## src/rtl/urx_deser_pkg.sv

```systemverilog
// Shared constants for the UART receive deserializer: FSM state encoding
// and the default bit period for a 50 MHz clock at 115200 baud.
package urx_deser_pkg;

  localparam int URX_BAUD_DIV_DEF = 434;

  typedef enum logic [2:0] {
    ST_IDLE  = 3'd0,
    ST_START = 3'd1,
    ST_DATA  = 3'd2,
    ST_PAR   = 3'd3,
    ST_STOP  = 3'd4
  } urx_state_e;

endpackage

```

## src/rtl/urx_baud_cnt.sv

```systemverilog
// Free-running 16-bit bit-period counter. It wraps on the half-period
// terminal count while half_mode is set (start-bit centering), otherwise on
// the full-period terminal count. clr forces it back to 0 on the next edge.
module urx_baud_cnt #(
  parameter int BAUD_DIV = 434
) (
  input  logic clk_sys,
  input  logic rst_n,
  input  logic clr,
  input  logic half_mode,
  output logic tick_half,
  output logic tick_full
);

  localparam logic [15:0] HALF_TC = 16'(BAUD_DIV / 2 - 1);
  localparam logic [15:0] FULL_TC = 16'(BAUD_DIV - 1);

  logic [15:0] cnt;

  assign tick_half = (cnt == HALF_TC);
  assign tick_full = (cnt == FULL_TC);

  // Count up every cycle; wrap to 0 on the active terminal count or on clear.
  always_ff @(posedge clk_sys) begin
    if (!rst_n) begin
      cnt <= 16'd0;
    end else if (clr) begin
      cnt <= 16'd0;
    end else if (half_mode ? tick_half : tick_full) begin
      cnt <= 16'd0;
    end else begin
      cnt <= cnt + 16'd1;
    end
  end

endmodule

```

## src/rtl/urx_deser.sv

```systemverilog
// UART receive deserializer (8N1 or 8E1). Detects the start edge, centres on
// the start bit, samples each following bit once per bit period, and reports
// a good byte, a framing error or a parity error as one-cycle pulses on the
// cycle after the stop bit is sampled.
//
// Output handshake: rx_vld, rx_ferr and rx_perr are single-cycle strobes with
// no ready/back-pressure; at most one of them is high in any cycle. rx_data
// changes only together with an rx_vld pulse and holds its value otherwise;
// a consumer that misses a pulse simply sees the byte overwritten.
module urx_deser
  import urx_deser_pkg::*;
#(
  parameter int BAUD_DIV  = URX_BAUD_DIV_DEF,
  parameter int PARITY_EN = 0
) (
  input  logic       clk_sys,
  input  logic       rst_n,
  input  logic       urx_p1,
  output logic [7:0] rx_data,
  output logic       rx_vld,
  output logic       rx_ferr,
  output logic       rx_perr,
  output logic       rx_busy,
  output logic [2:0] state_dbg
);

  urx_state_e state;
  logic       urx_d;
  logic [2:0] bit_idx;
  logic [7:0] shreg;
  logic       par_err;
  logic       fin;
  logic       stop_bit;
  logic       perr_q;

  logic start_edge;
  logic cnt_clr;
  logic tick_half;
  logic tick_full;

  assign start_edge = urx_d & ~urx_p1;
  assign cnt_clr    = (state == ST_IDLE) && start_edge;
  assign rx_busy    = (state != ST_IDLE);
  assign state_dbg  = state;
  // Parity errors can only exist in the 8E1 build.
  assign rx_perr    = (PARITY_EN != 0) ? perr_q : 1'b0;

  urx_baud_cnt #(
    .BAUD_DIV (BAUD_DIV)
  ) u_baud_cnt (
    .clk_sys   (clk_sys),
    .rst_n     (rst_n),
    .clr       (cnt_clr),
    .half_mode (state == ST_START),
    .tick_half (tick_half),
    .tick_full (tick_full)
  );

  // Frame FSM, shift register, parity tracking and registered result pulses.
  always_ff @(posedge clk_sys) begin
    if (!rst_n) begin
      state    <= ST_IDLE;
      urx_d    <= 1'b1;
      bit_idx  <= 3'd0;
      shreg    <= 8'h00;
      par_err  <= 1'b0;
      fin      <= 1'b0;
      stop_bit <= 1'b1;
      rx_data  <= 8'h00;
      rx_vld   <= 1'b0;
      rx_ferr  <= 1'b0;
      perr_q   <= 1'b0;
    end else begin
      urx_d   <= urx_p1;
      rx_vld  <= 1'b0;
      rx_ferr <= 1'b0;
      perr_q  <= 1'b0;
      fin     <= 1'b0;

      // Result of the frame whose stop bit was sampled last cycle;
      // a bad stop bit outranks a parity mismatch.
      if (fin) begin
        if (!stop_bit) begin
          rx_ferr <= 1'b1;
        end else if (par_err) begin
          perr_q <= 1'b1;
        end else begin
          rx_vld  <= 1'b1;
          rx_data <= shreg;
        end
      end

      case (state)
        ST_IDLE: begin
          if (start_edge) begin
            state   <= ST_START;
            par_err <= 1'b0;
          end
        end
        ST_START: begin
          if (tick_half) begin
            if (!urx_p1) begin
              state   <= ST_DATA;
              bit_idx <= 3'd0;
            end else begin
              state <= ST_IDLE;
            end
          end
        end
        ST_DATA: begin
          if (tick_full) begin
            shreg   <= {urx_p1, shreg[7:1]};
            bit_idx <= bit_idx + 3'd1;
            if (bit_idx == 3'd7) begin
              state <= (PARITY_EN != 0) ? ST_PAR : ST_STOP;
            end
          end
        end
        ST_PAR: begin
          if (tick_full) begin
            par_err <= urx_p1 ^ (^shreg);
            state   <= ST_STOP;
          end
        end
        ST_STOP: begin
          if (tick_full) begin
            stop_bit <= urx_p1;
            fin      <= 1'b1;
            state    <= ST_IDLE;
          end
        end
        default: state <= ST_IDLE;
      endcase
    end
  end

endmodule
```

## config.mk

```make
export PLATFORM = ihp-sg13g2
export DESIGN_NAME = urx_deser
export DESIGN_NICKNAME = d
export VERILOG_FILES = /design/src/rtl/urx_deser_pkg.sv /design/src/rtl/urx_baud_cnt.sv /design/src/rtl/urx_deser.sv
export SDC_FILE = /design/constraint.sdc
export NUM_CORES = 1
export LEC_CHECK = 0
export ABC_CLOCK_PERIOD_IN_PS = 2550
export BUFFER_PORTS_ARGS = -buffer_cell sg13g2_buf_2
export CAP_MARGIN = 20
export CORE_ASPECT_RATIO = 1.2
export CORE_MARGIN = 18
export CORE_UTILIZATION = 45
export CTS_CLUSTER_SIZE = 6
export DETAILED_ROUTE_END_ITERATION = 10
export PLACE_DENSITY = 0.71
export SYNTH_ARGS = -nofsm -noshare
export SYNTH_HDL_FRONTEND = slang
export SYNTH_SLANG_ARGS = --single-unit
```

## constraint.sdc

```tcl
create_clock -name clk_sys -period 2.55 [get_ports clk_sys]
set_input_delay 0.51 -clock clk_sys [delete_from_list [all_inputs] [get_ports clk_sys]]
set_output_delay 0.51 -clock clk_sys [all_outputs]
set_load 0.01 [all_outputs]
```

# After elaboration in Yosys (flattened, before gate mapping)
# Index checks and enable logic that the tools add are counted.
[classes] addsub=2 eq_ne=14 n_mux=19 n_bitwise=5 n_reduce_logical=16
[ops] op="3-bit 2-to-1 mux" n=9
[ops] op="16-bit by 1-bit adder with 16-bit output, second input constant" n=1
[ops] op="16-bit by 8-bit == test with 1-bit output, second input constant" n=1
[ops] op="16-bit by 9-bit == test with 1-bit output, second input constant" n=1
[ops] op="3-bit one-hot mux with 5 select lines" n=1
[ops] op="3-bit AND reduction" n=3
[ops] op="2-bit inequality test, second input constant" n=4
[ops] op="2-bit AND reduction" n=4
[ops] op="8-bit parity" n=1
[ops] op="3-bit by 2-bit == test with 1-bit output, second input constant" n=2
[ops] op="3-bit == test, second input constant" n=2
[ops] op="1-bit 2-to-1 mux" n=6
[ops] op="2-bit by 1-bit inequality test with 1-bit output, second input constant" n=3
[ops] op="3-bit one-hot mux with 2 select lines" n=1
[ops] op="6-bit AND reduction" n=1
[ops] op="4-bit AND reduction" n=1
[ops] op="2-bit nonzero test" n=2
[ops] op="3-bit by 1-bit adder with 3-bit output, second input constant" n=1
[ops] op="3-bit by 1-bit == test with 1-bit output, second input constant" n=1
[ops] op="3-bit logical NOT" n=1
[ops] op="1-bit NOT" n=3
[ops] op="3-bit nonzero test" n=1
[ops] op="3-bit OR reduction" n=1
[ops] op="2-bit 2-to-1 mux" n=1
[ops] op="other kinds (4)" n=4
[totals] register_bits=44 inputBits=3 output_inout_bits=15 word_cells=67

# Depth between registers and ports, before layout
# Gate-level depths: netlist of the first run.
[logic_depth] ltp_word=4 ltp_mapped=8 ltp_nobuf=6

# Cells and area by module
# Synthesis of the first run repeated with hierarchy kept, for this count alone.
[unflattened] hier_cells=243 hier_area_um2=4283.8
[by_module_without_submodules] module="urx_deser" n_inst=1 cells_each=148 area_per_inst_um2=2667.1 seq_area_each_um2=1371.7
[by_module_without_submodules] module="urx_baud_cnt" n_inst=1 cells_each=95 area_per_inst_um2=1616.6 seq_area_each_um2=783.8

# Worst setup path after synthesis of the first run
# No wires, ideal clock.
[synth_timing] path_type="flip-flop to flip-flop" from="register state[1], in the netlist state_dbg[1]" to="register bit_idx[1]" setup_ps=117 arrival_ps=1050 required_time_ps=2433 slack_ps=1384 stages_incl_launch_ff=7 n_path_buf=0 synth_period_minus_slack_ps=1166 path_cell_list="dfrbpq_1 > nor2b_2 > and2_2 > nand4_1 > a22oi_1 > and4_1 > a21o_1"
[synth_between] elab_chain_cells=3 elab_cells_between_ends=8 classes_between="5 x eq/ne; 1 x mux; 2 x reduce/logical"
[synth_lines] element="from (decl)" line="urx_deser.sv:27" rtl="urx_state_e state;"
[synth_lines] element="from (signal assigned)" line="urx_deser.sv:115" rtl="state <= (PARITY_EN != 0) ? ST_PAR : ST_STOP;"
[synth_lines] element="3-bit by 1-bit == test with 1-bit output / 3-bit by 2-bit == test with 1-bit output (equally long branches)" line="urx_deser.sv:93" rtl="case (state)"
[synth_lines] element="2-bit inequality test (no line) (tied with other cells)"
[synth_lines] element="4-bit AND reduction (no line)"
[synth_lines] element="to (signal assigned)" line="urx_deser.sv:113" rtl="bit_idx <= bit_idx + 3'd1;"
[synth_lines] element="to (decl)" line="urx_deser.sv:29" rtl="logic [2:0] bit_idx;"
# Several ways; a longest one is shown, not always the timed one.
# A chain may end at the register's enable or synchronous reset.

# Worst setup path in the final report of the first run
[layout_timing] from="register state[1], in the netlist state_dbg[1]" to="register shreg[7]"
[layout_between] elab_chain_cells=2
[layout_lines] element="3-bit by 2-bit == test with 1-bit output" line="urx_deser.sv:93"
[layout_lines] element="2-bit AND reduction (no line)"
[layout_lines] element="to (signal assigned)" line="urx_deser.sv:112" rtl="shreg <= {urx_p1, shreg[7:1]};"
[layout_lines] element="to (decl)" line="urx_deser.sv:30" rtl="logic [7:0] shreg;"
# No other way between the ends.

==> impl.org, run 1 <==
** Drt
- Number of design rule violations left after detail routing :: 0
- Routed wire length on Metal3 :: 2000 um
- Drt initial violations :: 98
- Wire length after detailed routing :: 5500 um
- Dividing the detail-routed via count by the number of cells gives 5.02.
- Count of vias placed by the detailed router :: 1446
- WL/cell :: 19.1 um
- Metal4 Routed Length :: 53 um
- First drt pass iteration count :: 4
- In this run the remaining antenna-violating nets after routing total 0.
- Wire length on Metal2 :: 3450 um

** Logic synthesis
- Synthesized cell area :: 4030 sq um
- Count of warnings emitted by yosys :: 1
- Post-synthesis cell type count :: 34
- A synthesized cell averages 18.6 sq um.
- Synthesis handed over a netlist of 217 instances.
- Sequential cell area fraction in the yosys report :: 0.534
- Number of synthesized register bits :: 44

** Hold path
- Worst min path class :: reg2reg
- Worst Min Path Start :: fin

** Setup path
- STA classifies the critical path endpoint as a register.
- The cell family contributing the most delay on the critical path is simple AND/OR/NAND/NOR gates.
- The worst setup path is launched from a register.
- Data arrival, critical path :: 1.51 ns
- Together, buffers and inverters on the worst path number 1.
- Of all nets on the critical path, the largest fanout is 8.
- Worst R2R Start :: state_dbg[1]
- Critical Path Slowest Stage Cell :: sg13g2_dfrbpq_1
- The critical path in this run is classified as reg2reg.
- Crit. Startpoint :: state_dbg[1]
- Peak per-stage delay on the critical path :: 0.23 ns
- For the worst setup path, the data required time is 2.67 ns.
- Walking the worst path, the cells encountered are nor2b_2, and2_2, nand4_1, buf_1, mux2_1, and2_1.

** Floorplanning
- The die is 122 um wide.
- The flow inserted 0 tap cells.
- Overall die height :: 140 um
- In this run the count of I/O pins placed on the die edge is 18.
- Area of the die :: 17100 sq um
- Core outline area :: 8770 sq um
- Effective utilization at floorplan :: 0.460
- Site Rows :: 27

** STA
- Setup repair after global routing missed its margin :: no
- Fmax achieved :: 720 MHz
- For the pin with the worst max-slew slack, the measured transition is 0.258 ns.
- Max-fanout violation count :: 0
- The count of pins over their slew limit is 0.
- Setup-failing EPs final :: 0
- Period Utilization, post-route :: 0.545
- Max transition margin :: 0.897
- In the post-route analysis, the smallest setup slack over all paths is 1.16 ns.
- Final critical-path required period :: 1.39 ns
- Setup Skew :: 0.00305 ns
- Final Hold Violating Endpoints :: 0
- Setup total negative slack on the finished layout was measured at 0 ns.

** Pwr
- Combinational group share of total power :: 0.042
- Of the total power, the share spent switching nets is 0.147.
- P_leak :: 273 nW
- Sequential fraction of design power :: 0.738
- Of the total power, the clock network draws 0.221.
- Switching power total :: 0.187 mW
- Power comes to 1.28 mW.
- Internal power contribution :: 1.09 mW
- For this design the ratio of total power to cell area is 276 nW/um^2.
- Peak ir drop on the vdd network :: 1.72 mV

** Layout
- After routing the design area is 4620 sq um.
- In the final layout, the share of cells above drive strength 1 is 0.118.
- Layout overhead on the synthesized area :: 14.7%
- At the end of the flow the core is filled with cells to 0.527.
- NumNets Final :: 289
- Antenna Diode Count :: 0

** GRT
- Global-route usage over all layers :: 0.0479
- Entering global routing, the biggest net connects 9 pins.
- Number of global-route vias before repair :: 1470
- The number of antenna violations at the first check in global routing came to 0.
- Overall overflow remaining after global route :: 0
- Wire length of the first global-routing pass :: 9020 um

** Clocking
- The H-tree generated during clock tree synthesis spans 3 levels.
- Cts-stage hold buffer count :: 0
- Buffers added to address setup during post-CTS repair amount to 0.
- Number of sinks handled by clock tree synthesis :: 44
- Clk root buf :: sg13g2_buf_4
- Once the clock tree was built, the resizer swapped 0 gates to a different size.
- After clock tree synthesis, the clock-pin slew on the worst setup and hold paths is 0.04 ns.
- Number of clock buffers inserted by TritonCTS :: 9
- Max Root-Sink Buffers :: 2
- TritonCTS built the clock tree.
- Clock latency on the worst-skew pair :: 0.23 ns

** Placed design
- Prior to clock tree synthesis, the placed netlist has a worst setup slack of 1.12 ns.
- The congestion estimate from routability-driven global placement came to 0.458.
- After detailed placement, the total cell area comes to 4470 sq um.
- Summed over all nets, the half-perimeter wirelength after detailed placement is 4250 um.
- IO Port Bufs :: 16

** Flow run
- Max capacitance violation total :: 0

** Status
- The flow ran to the end, and the final reports show no timing, DRC or antenna violations.
[layout make-up]
| type | count | area, sq um |
|---|---|---|
| inverters | 12 | 67.1 |
| clock buffers | 9 | 131 |
| fillers | 508 | 4140 |
| repair buffers | 24 | 203 |
| flip-flops and latches | 44 | 2160 |
| multi-input cells | 150 | 1720 |
| tie cells | 45 | 327 |
| clock inverters | 4 | 21.8 |
[logic make-up (layout without fill, tap and decap cells)]
kind of cell / count (synthesis) / after routing / synth area share
compound gates: 9 / 9 / 0.0247
buf+inv: 21 / 49 / 0.0355
flops: 44 / 44 / 0.534
other cells: 2 / 45 / 0.00360
mux: 20 / 20 / 0.0900
xor+xnor: 23 / 23 / 0.0828
simple gates: 98 / 98 / 0.229
[power groups by stage]
stage	Clock, mW	Combinational [mW]	Sequential, mW
after global routing	0.322	0.0610	0.941
after detailed placement	0	0.0530	0.954
after CTS	0.297	0.0534	0.942
after floorplan	0	0.0401	0.953
final	0.282	0.0536	0.942
after global placement	0	0.0529	0.954
[cells in the mapped netlist, drive strengths merged]
| cell type | count | area share |
|---|---|---|
| a21o | 2 | 0.0063 |
| a21oi | 1 | 0.0022 |
| a221oi | 1 | 0.0036 |
| a22oi | 3 | 0.0081 |
| and2 | 21 | 0.048 |
| and3 | 1 | 0.0031 |
| and4 | 3 | 0.011 |
| buf | 9 | 0.019 |
| dfrbpq | 44 | 0.53 |
| inv | 12 | 0.017 |
| mux2 | 20 | 0.090 |
| nand2 | 8 | 0.015 |
| nand2b | 5 | 0.011 |
| nand3 | 12 | 0.027 |
| nand3b | 4 | 0.013 |
| nand4 | 3 | 0.0081 |
| nor2 | 27 | 0.049 |
| nor2b | 2 | 0.0054 |
| nor3 | 7 | 0.021 |
| nor4 | 3 | 0.013 |
| o21ai | 2 | 0.0045 |
| or2 | 2 | 0.0045 |
| tiehi | 1 | 0.0018 |
| tielo | 1 | 0.0018 |
| xnor2 | 16 | 0.058 |
| xor2 | 7 | 0.025 |
[sequential cells by signal (all words and copies together), names as in the netlist]
register / cells
shreg: 8
rx_ferr: 1
u_baud_cnt.cnt: 16
urx_d: 1
bit_idx: 3
fin: 1
stop_bit: 1
state_dbg: 3
rx_data: 8
rx_vld: 1
par_err: 1
[worst register-to-register path, delay by kind of cell (launching register included)]
kind	cells	stage delay, ns
buf+inv	1	0.23
mux	1	0.18
simple gates	4	0.63
flops	1	0.23
[final timing paths]
kind | endpoint | slack, ns | cells after the start
max | shreg[7] | 1.16 | 6
min | rx_ferr | 0.29 | 2
max reg2reg | shreg[7] | 1.16 | 6
min reg2reg | rx_ferr | 0.29 | 2
[routing by layer]
layer	vias up	track usage	part of all wire
Metal1	849	-	-
Metal2	591	0.141	0.63
Metal3	6	0.0620	0.36
Metal4	0	0	0.0096
Metal5	-	0	0
[through the flow]
step,std cells,hold slack [ns]
5_1_grt,288,0.306
2_1_floorplan,260,0.251
4_1_cts,288,0.294
3_3_place_gp,275,0.266
3_5_place_dp,275,0.281
6_report,288,0.292
[layout by cell type (no fill, tap or decap), types with 3 or more instances in the layout]
master and n:
sg13g2_buf_4 9, sg13g2_inv_1 15, sg13g2_nor3_2 3, sg13g2_and4_1 3, sg13g2_xor2_1 7, sg13g2_a22oi_1 3
sg13g2_dfrbpq_1 44, sg13g2_nand3_1 12, sg13g2_nand2b_1 5, sg13g2_buf_1 8, sg13g2_mux2_1 20, sg13g2_and2_1 20
sg13g2_tiehi 44, sg13g2_nor2_1 27, sg13g2_nand3b_1 4, sg13g2_xnor2_1 16, sg13g2_nor3_1 4, sg13g2_nand2_1 7
sg13g2_buf_2 16, sg13g2_nand4_1 3
(Power assumes the default switching activity.)
==> run 2: changes to the inputs <==
ABC_CLOCK_PERIOD_IN_PS = 1200   (was 2550)
PLACE_DENSITY = 0.74   (was 0.71)
clock period = 1.2 ns   (was 2.55 ns; I/O delays follow)
==> impl.org, run 2 (synthesized netlist as in run 1, its figures left out) <==
** Status
- Run status: finished, violations left (was finished, final reports clean).
- The final reports fail on setup timing.

** Setup path
- The kind of end point of the critical path is a register (unchanged).
- Library cell appearing most often on the critical path :: sg13g2_nand3_1
- The critical path start-end classification was reg2reg (unchanged).
- The required time reported for the critical path endpoint was 1.29 ns (was 2.67 ns).
- The slowest stage cell on the critical path was sg13g2_dfrbpq_2 (was sg13g2_dfrbpq_1).
- Kind of cell adding the most delay to the critical path :: simple AND/OR/NAND/NOR gates (unchanged)
- The stage delay of the slowest cell on the critical path is 0.20 ns (was 0.23 ns).
- The arrival time reported for the critical path endpoint came to 1.32 ns (was 1.51 ns).
- Cells along the critical path: nor3_2, and4_1, buf_1, nand3_1, a22oi_1, nand3_1, a221oi_1 (was nor2b_2, and2_2, nand4_1, buf_1, mux2_1, and2_1).
- Max Fanout on Critical Path :: 3 (was 8)
- Startpoint type of the worst setup path :: register (unchanged)
- The total buffers and inverters traversed by the critical path was 1 (unchanged).

** Drt
- Remaining antenna violation count after routing :: 0 (unchanged)
- Vias per cell :: 5.06 (was 5.02)
- Drt initial violations :: 100 (was 98)
- Routed wire length on Metal3 :: 2230 um (was 2000 um)
- The first-pass iteration count of the detailed router was 4 (unchanged).
- Count of vias placed by the detailed router :: 1623 (was 1446)
- The total DRC errors in the routed layout was 0 (unchanged).
- Top layer reached by signal wires :: Metal4 (unchanged)
- The total wire length after detailed routing is 5980 um (was 5500 um).
- The Metal4 routed wirelength is 128 um (was 53 um).
- WL/cell :: 18.6 um (was 19.1 um)
- The Metal2 routed wirelength after detailed routing came to 3630 um (was 3450 um).

** Flow run
- The number of maximum-capacitance violations came to 0 (unchanged).

** Floorplanning
- Area of the die :: 17100 sq um (unchanged)
- The die outline width was 122 um (unchanged).
- The number of placement rows was 27 (unchanged).
- The tap cell instance count is 0 (unchanged).
- Core outline area :: 8770 sq um (unchanged)
- The starting density of the core is 0.460 (unchanged).
- I/O pin cnt :: 18 (unchanged)
- The overall die height came to 140 um (unchanged).

** Layout
- Layout overhead on the synthesized area :: 22.5% (was 14.7%)
- The number of nets in the layout is 322 (was 289).
- Top reg by flops :: u_baud_cnt.cnt (unchanged)
- The area used by multi-input combinational logic is 1740 sq um (was 1720 sq um).
- The total inserted antenna cells was 0 (unchanged).
- Most common cell after layout, fill and taps aside :: sg13g2_tiehi
- Top library cells by usage in the layout, fill and taps aside: 44 x sg13g2_tiehi, 40 x sg13g2_dfrbpq_1, 33 x sg13g2_buf_1, 26 x sg13g2_nor2_1 (was 44 x sg13g2_dfrbpq_1, 44 x sg13g2_tiehi, 27 x sg13g2_nor2_1, 20 x sg13g2_mux2_1, 20 x sg13g2_and2_1).
- Registers with the most flip-flops :: u_baud_cnt.cnt: 16 flops, rx_data: 8 flops, shreg: 8 flops (unchanged)
- The flip-flop count of the largest register, all copies and words added is 16 (unchanged).
- # fillers :: 485 (was 508)
- Core Util, Final :: 0.563 (was 0.527)
- The fraction of layout cells with a size suffix above 1 came to 0.156 (was 0.118).
- FF/Latch Area :: 2160 sq um (about the same)

** STA
- Setup-failing EPs final :: 1 (was 0)
- The period utilization is 1.02 (was 0.545).
- Post-route setup TNS :: -0.0257 ns (was 0 ns)
- The relative slew slack came to 0.910 (was 0.897).
- The shortest clock period the worst path allows after layout was 1.23 ns (was 1.39 ns).
- The final setup slack of the worst path was -0.0257 ns (was 1.16 ns).
- The maximum achievable frequency is 816 MHz (was 720 MHz).
- Setup repair after global routing missed its margin :: yes (was no)
- The max-fanout violation count is 0 (unchanged).
- Number of slew-limit violations in the final report :: 0 (unchanged)
- Worst-case hold slack :: 0.206 ns (was 0.292 ns)
- Setup Skew :: 0.00442 ns (was 0.00305 ns)
- Final Hold Violating Endpoints :: 0 (unchanged)
- The slew at the pin with the worst max-slew slack is 0.226 ns (was 0.258 ns).

** GRT
- Largest net degree at the start of global routing :: 9 (unchanged)
- The global-route usage over all layers was 0.0512 (was 0.0479).
- Overall overflow remaining after global route :: 0 (unchanged)
- The first-pass GRT wire length came to 9780 um (was 9020 um).
- Initial antenna violation count :: 0 (unchanged)
- The via count of the first global-routing pass came to 1688 (was 1470).

** Clocking
- The total of hold buffers inserted after clock tree synthesis is 0 (unchanged).
- The insertion delay to the later sink of the worst-skew pair was 0.23 ns (about the same).
- The maximum clock insertion buffer count was 2 (unchanged).
- The master cell of the clock root buffer is sg13g2_buf_4 (unchanged).
- The clock slew seen by the registers of the worst setup and hold paths is 0.05 ns (was 0.04 ns).
- The clock sink count is 44 (unchanged).
- Number of clock buffers inserted by TritonCTS :: 9 (unchanged)
- The CTS tree was built (unchanged).
- The depth of the CTS H-tree was 3 (unchanged).

** Placed design
- IO Port Bufs :: 16 (unchanged)
- DPL Wire Length :: 4410 um (was 4250 um)
- The worst setup timing slack at the placement stage came to -0.0222 ns (was 1.12 ns).
- Final weighted congestion in routability-driven placement :: 0.456 (was 0.458)

** Hold path
- The class of the worst hold path was in2reg (was reg2reg).

** Pwr
- P_leak :: 258 nW (was 273 nW)
- The sum of internal, switching and leakage power came to 2.75 mW (was 1.28 mW).
- The peak supply drop came to 3.83 mV (was 1.72 mV).
- The total power per unit cell area is 556 nW/um^2 (was 276 nW/um^2).
## run 2: cell count changes in the layout (fill, tap and decap cells not counted), moves of 3 or more
cell             previous run  this run
sg13g2_dfrbpq_2             0         4
sg13g2_buf_1                8        33
sg13g2_dfrbpq_1            44        40
sg13g2_buf_4                9        12
sg13g2_buf_2               16        20
## run 2: area by class of cell
type | instances | area share
sequential | 44 | 0.438
clock buffer | 9 | 0.0264
inverter | 12 | 0.0136
multi-input combinational | 150 | 0.353
tie | 45 | 0.0661
timing repair buffer | 57 | 0.0988
clock inverter | 4 | 0.00441
## run 2: timing repair
action / 4_1_cts / 5_1_grt
gates cloned: 0 / 0
pin swaps: 3 / 9
gates resized for setup: 4 / 12
setup buffers: 1 / 10
endpoints found under the setup margin: 23 / 31
endpoints found under the hold margin: 0 / 0
## run 2: path summary, 6_finish.rpt
path | from | to | slack [ns] | cells after the start
max | u_baud_cnt.cnt[12] | bit_idx[2] | -0.03 | 7
max reg2reg | u_baud_cnt.cnt[12] | bit_idx[2] | -0.03 | 7
min | rst_n | stop_bit | 0.21 | 2
min reg2reg | fin | rx_ferr | 0.28 | 2
## run 2: worst reg2reg max path, stage delays in order (launching register included)
cell and delay [ns]:
sg13g2_dfrbpq_2 0.20, sg13g2_nor3_2 0.09, sg13g2_and4_1 0.18, sg13g2_buf_1 0.09, sg13g2_nand3_1 0.09, sg13g2_a22oi_1 0.16, sg13g2_nand3_1 0.14, sg13g2_a221oi_1 0.14
## run 2: routing by layer
layer | vias up | GRT usage
Metal5 | - | 0
Metal4 | 0 | 0.000556
Metal3 | 20 | 0.0697
Metal2 | 687 | 0.146
Metal1 | 916 | -
## run 2: through the flow
stage | instances | area (sq um)
after floorplan | 260 | 4350
after CTS | 312 | 4820
after detailed placement | 298 | 4660
after global routing | 321 | 4940
final | 321 | 4940
after global placement | 298 | 4660
## run 2: power breakdown
| group | total (mW) | switching, mW | internal (mW) |
|---|---|---|---|
| sequential | 2.00 | 0.00774 | 1.99 |
| clock | 0.608 | 0.322 | 0.285 |
| combinational | 0.139 | 0.0843 | 0.0546 |
==> run 3: changes to the inputs <==
==> constraint.sdc (replaced) <==
create_clock -name clk_sys -period 1.2 [get_ports clk_sys]
set_input_delay 0.06 -clock clk_sys [delete_from_list [all_inputs] [get_ports clk_sys]]
set_output_delay 0.06 -clock clk_sys [all_outputs]
set_load 0.01 [all_outputs]
==> impl.org, run 3 (synthesized netlist as in run 1, its figures left out) <==
** Status
- Run status :: finished, final reports clean (was finished, violations left)

** Pwr
- The power share of the clock group came to 0.218 (was 0.221).
- P_leak :: 254 nW (was 258 nW)
- Switching power share of the total :: 0.147 (was 0.151)
- Sequential fraction of design power :: 0.732 (was 0.728)
- The power share of the combinational group is 0.050 (was 0.051).
- Internal power contribution :: 2.33 mW (about the same)
- Power per unit of standard cell area :: 546 nW/um^2 (was 556 nW/um^2)
- Switching power total :: 0.402 mW (was 0.414 mW)
- The sum of internal, switching and leakage power is 2.73 mW (was 2.75 mW).
- Peak ir drop on the vdd network :: 5.74 mV (was 3.83 mV)

** Floorplanning
- The starting density of the core was 0.460 (unchanged).
- The die outline width is 122 um (unchanged).
- The tap cell instance count is 0 (unchanged).
- The number of placement rows came to 27 (unchanged).
- The overall die height is 140 um (unchanged).
- The total I/O pin count was 18 (unchanged).
- The die outline area came to 17100 sq um (unchanged).
- The core area came to 8770 sq um (unchanged).

** Layout
- Share of cells above drive strength 1 :: 0.168 (was 0.156)
- Top library cells by usage in the layout, fill and taps aside :: 44 x sg13g2_tiehi, 38 x sg13g2_buf_1, 37 x sg13g2_dfrbpq_1, 24 x sg13g2_nor2_1, 21 x sg13g2_buf_2 (was 44 x sg13g2_tiehi, 40 x sg13g2_dfrbpq_1, 33 x sg13g2_buf_1, 26 x sg13g2_nor2_1)
- Registers with the most flip-flops :: u_baud_cnt.cnt: 16 flops, rx_data: 8 flops, shreg: 8 flops (unchanged)
- The post-route cell area is 5010 sq um (was 4940 sq um).
- Non-Filler Instances :: 327 (was 321)
- The final core utilization is 0.571 (was 0.563).
- The number of nets in the layout is 328 (was 322).
- The most flop-heavy register is u_baud_cnt.cnt (unchanged).
- The commonest non-fill, non-tap cell in the layout is sg13g2_tiehi (unchanged).
- Layout overhead on the synthesized area :: 24.1% (was 22.5%)
- The total inserted antenna cells was 0 (unchanged).
- The flip-flop count of the largest register, all copies and words added was 16 (unchanged).

** STA
- Final Hold Violating Endpoints :: 0 (unchanged)
- The final setup slack of the worst path came to 0.0136 ns (was -0.0257 ns).
- The maximum achievable frequency came to 843 MHz (was 816 MHz).
- The clock tree skew after final layout is 0.00287 ns (was 0.00442 ns).
- Setup-failing EPs final :: 0 (was 1)
- The period utilization came to 0.989 (was 1.02).
- The shortest clock period the worst path allows after layout is 1.19 ns (was 1.23 ns).
- Max transition margin :: 0.904 (was 0.910)
- The max-fanout violation count is 0 (unchanged).
- Worst-case hold slack :: 0.0333 ns (was 0.206 ns)
- The setup TNS after final layout is 0 ns (was -0.0257 ns).
- Setup repair after global routing missed its margin: yes (unchanged).
- The count of pins over their slew limit came to 0 (unchanged).
- Actual transition at the worst max-transition pin :: 0.241 ns (was 0.226 ns)

** Placed design
- Post-DP Area :: 4670 sq um (was 4660 sq um)
- Pre-CTS setup slack :: 0.0181 ns (was -0.0222 ns)
- DPL Wire Length :: 4320 um (was 4410 um)
- The count of buffers from port buffering came to 16 (unchanged).
- Instance count after placement with tap cells included :: 300 (was 298)
- The routability congestion estimate is 0.456 (unchanged).

** GRT
- The global-route usage over all layers is 0.0494 (was 0.0512).
- Number of global-route vias before repair :: 1620 (was 1688)
- The number of antenna violations at the first check in global routing was 0 (unchanged).
- The pin count of the biggest net entering global routing was 9 (unchanged).
- Overall overflow remaining after global route :: 0 (unchanged)
- Wire length of the first global-routing pass :: 9480 um (was 9780 um)

** Setup path
- The critical path launch point type was a register (unchanged).
- The total buffers and inverters traversed by the critical path came to 1 (unchanged).
- Crit. End Element :: register (unchanged)
- The register-to-register path setup slack is 0.01 ns (was -0.03 ns).
- Max Fanout on Critical Path :: 4 (was 3)
- Req. time, crit path :: 1.32 ns (was 1.29 ns)
- Worst Setup Path Type :: reg2reg (unchanged)
- Kind of cell adding the most delay to the critical path :: simple AND/OR/NAND/NOR gates (unchanged)
- The worst-case reg-to-reg path depth is 7 (unchanged).
- The slowest stage cell on the critical path is sg13g2_dfrbpq_1 (was sg13g2_dfrbpq_2).
- Logic depth of the worst setup path including buffers :: 7 (unchanged)
- Peak per-stage delay on the critical path :: 0.23 ns (was 0.20 ns)
- Data arrival, critical path :: 1.30 ns (was 1.32 ns)
- Cells along the critical path: nor2b_2, and2_2, nand4_1, a22oi_1, buf_1, o21ai_1, a21o_1 (was nor3_2, and4_1, buf_1, nand3_1, a22oi_1, nand3_1, a221oi_1).

** Clocking
- Max Root-Sink Buffers :: 2 (unchanged)
- The depth of the CTS H-tree came to 3 (unchanged).
- CTS tree :: built (unchanged)
- The master cell of the clock root buffer was sg13g2_buf_4 (unchanged).
- Clock latency on the worst-skew pair :: 0.23 ns (about the same)
- Number of clock buffers inserted by TritonCTS :: 9 (unchanged)
- The total of hold buffers inserted after clock tree synthesis is 0 (unchanged).
- Number of sinks handled by clock tree synthesis :: 44 (unchanged)
- The clock slew seen by the registers of the worst setup and hold paths is 0.04 ns (was 0.05 ns).

** Drt
- First drt pass iteration count :: 4 (unchanged)
- Number of design rule violations left after detail routing :: 0 (unchanged)
- The Metal3 layer wire length in the routed design came to 2240 um (was 2230 um).
- The overall via count from detail_route came to 1623 (unchanged).
- The post-detailed-route wirelength per cell came to 17.9 um (was 18.6 um).
- Remaining antenna violation count after routing :: 0 (unchanged)
- The Metal2 routed wirelength after detailed routing is 3520 um (was 3630 um).
- Vias per cell :: 4.96 (was 5.06)
- Metal4 Routed Length :: 98 um (was 128 um)
- Wire length after detailed routing :: 5860 um (was 5980 um)
- Drt initial violations :: 96 (was 100)

** Hold path
- Worst Hold Depth :: 2 (unchanged)
- The class of the worst hold path is in2reg (unchanged).

** Flow run
- The number of maximum-capacitance violations came to 0 (unchanged).
-- run 3: cell types whose count changed in the layout (fill, tap and decap cells not counted), sizes merged --
cell	before	now
buf	66	72
-- run 3: worst paths after layout --
kind                                   end         start
worst max-delay path            bit_idx[1]  state_dbg[2]
worst min-delay path                 urx_d         rst_n
worst max register to register  bit_idx[1]  state_dbg[2]
worst min register to register     rx_ferr           fin
-- run 3: power groups by stage --
| stage | clock, mW | combinational (mW) | sequential (mW) |
|---|---|---|---|
| 2_1_floorplan | 0 | 0.0851 | 2.03 |
| 3_3_place_gp | 0 | 0.127 | 2.02 |
| 3_5_place_dp | 0 | 0.128 | 2.02 |
| 4_1_cts | 0.615 | 0.129 | 2.00 |
| 5_1_grt | 0.682 | 0.150 | 2.00 |
| 6_report | 0.596 | 0.135 | 2.00 |
-- run 3: layout make-up --
cell class | count | area (sq um)
Tie cell | 45 | 327
Timing Repair Buffer | 63 | 543
Clock buffer | 9 | 131
Fill cell | 489 | 3760
Sequential cell | 44 | 2170
Clock inverter | 4 | 21.8
Multi-Input combinational cell | 150 | 1750
Inverter | 12 | 67.1
-- run 3: layer usage --
metal,track usage,share of wire,vias up
Metal3,0.0705,0.38,18
Metal4,0.00167,0.017,0
Metal1,-,-,927
Metal5,0,0,-
Metal2,0.135,0.60,678
-- run 3: timing repair --
| action | in CTS | in global routing |
|---|---|---|
| pin swaps | 1 | 15 |
| endpoints found under the setup margin | 2 | 29 |
| setup buffers | 0 | 14 |
| gates resized for setup | 1 | 21 |
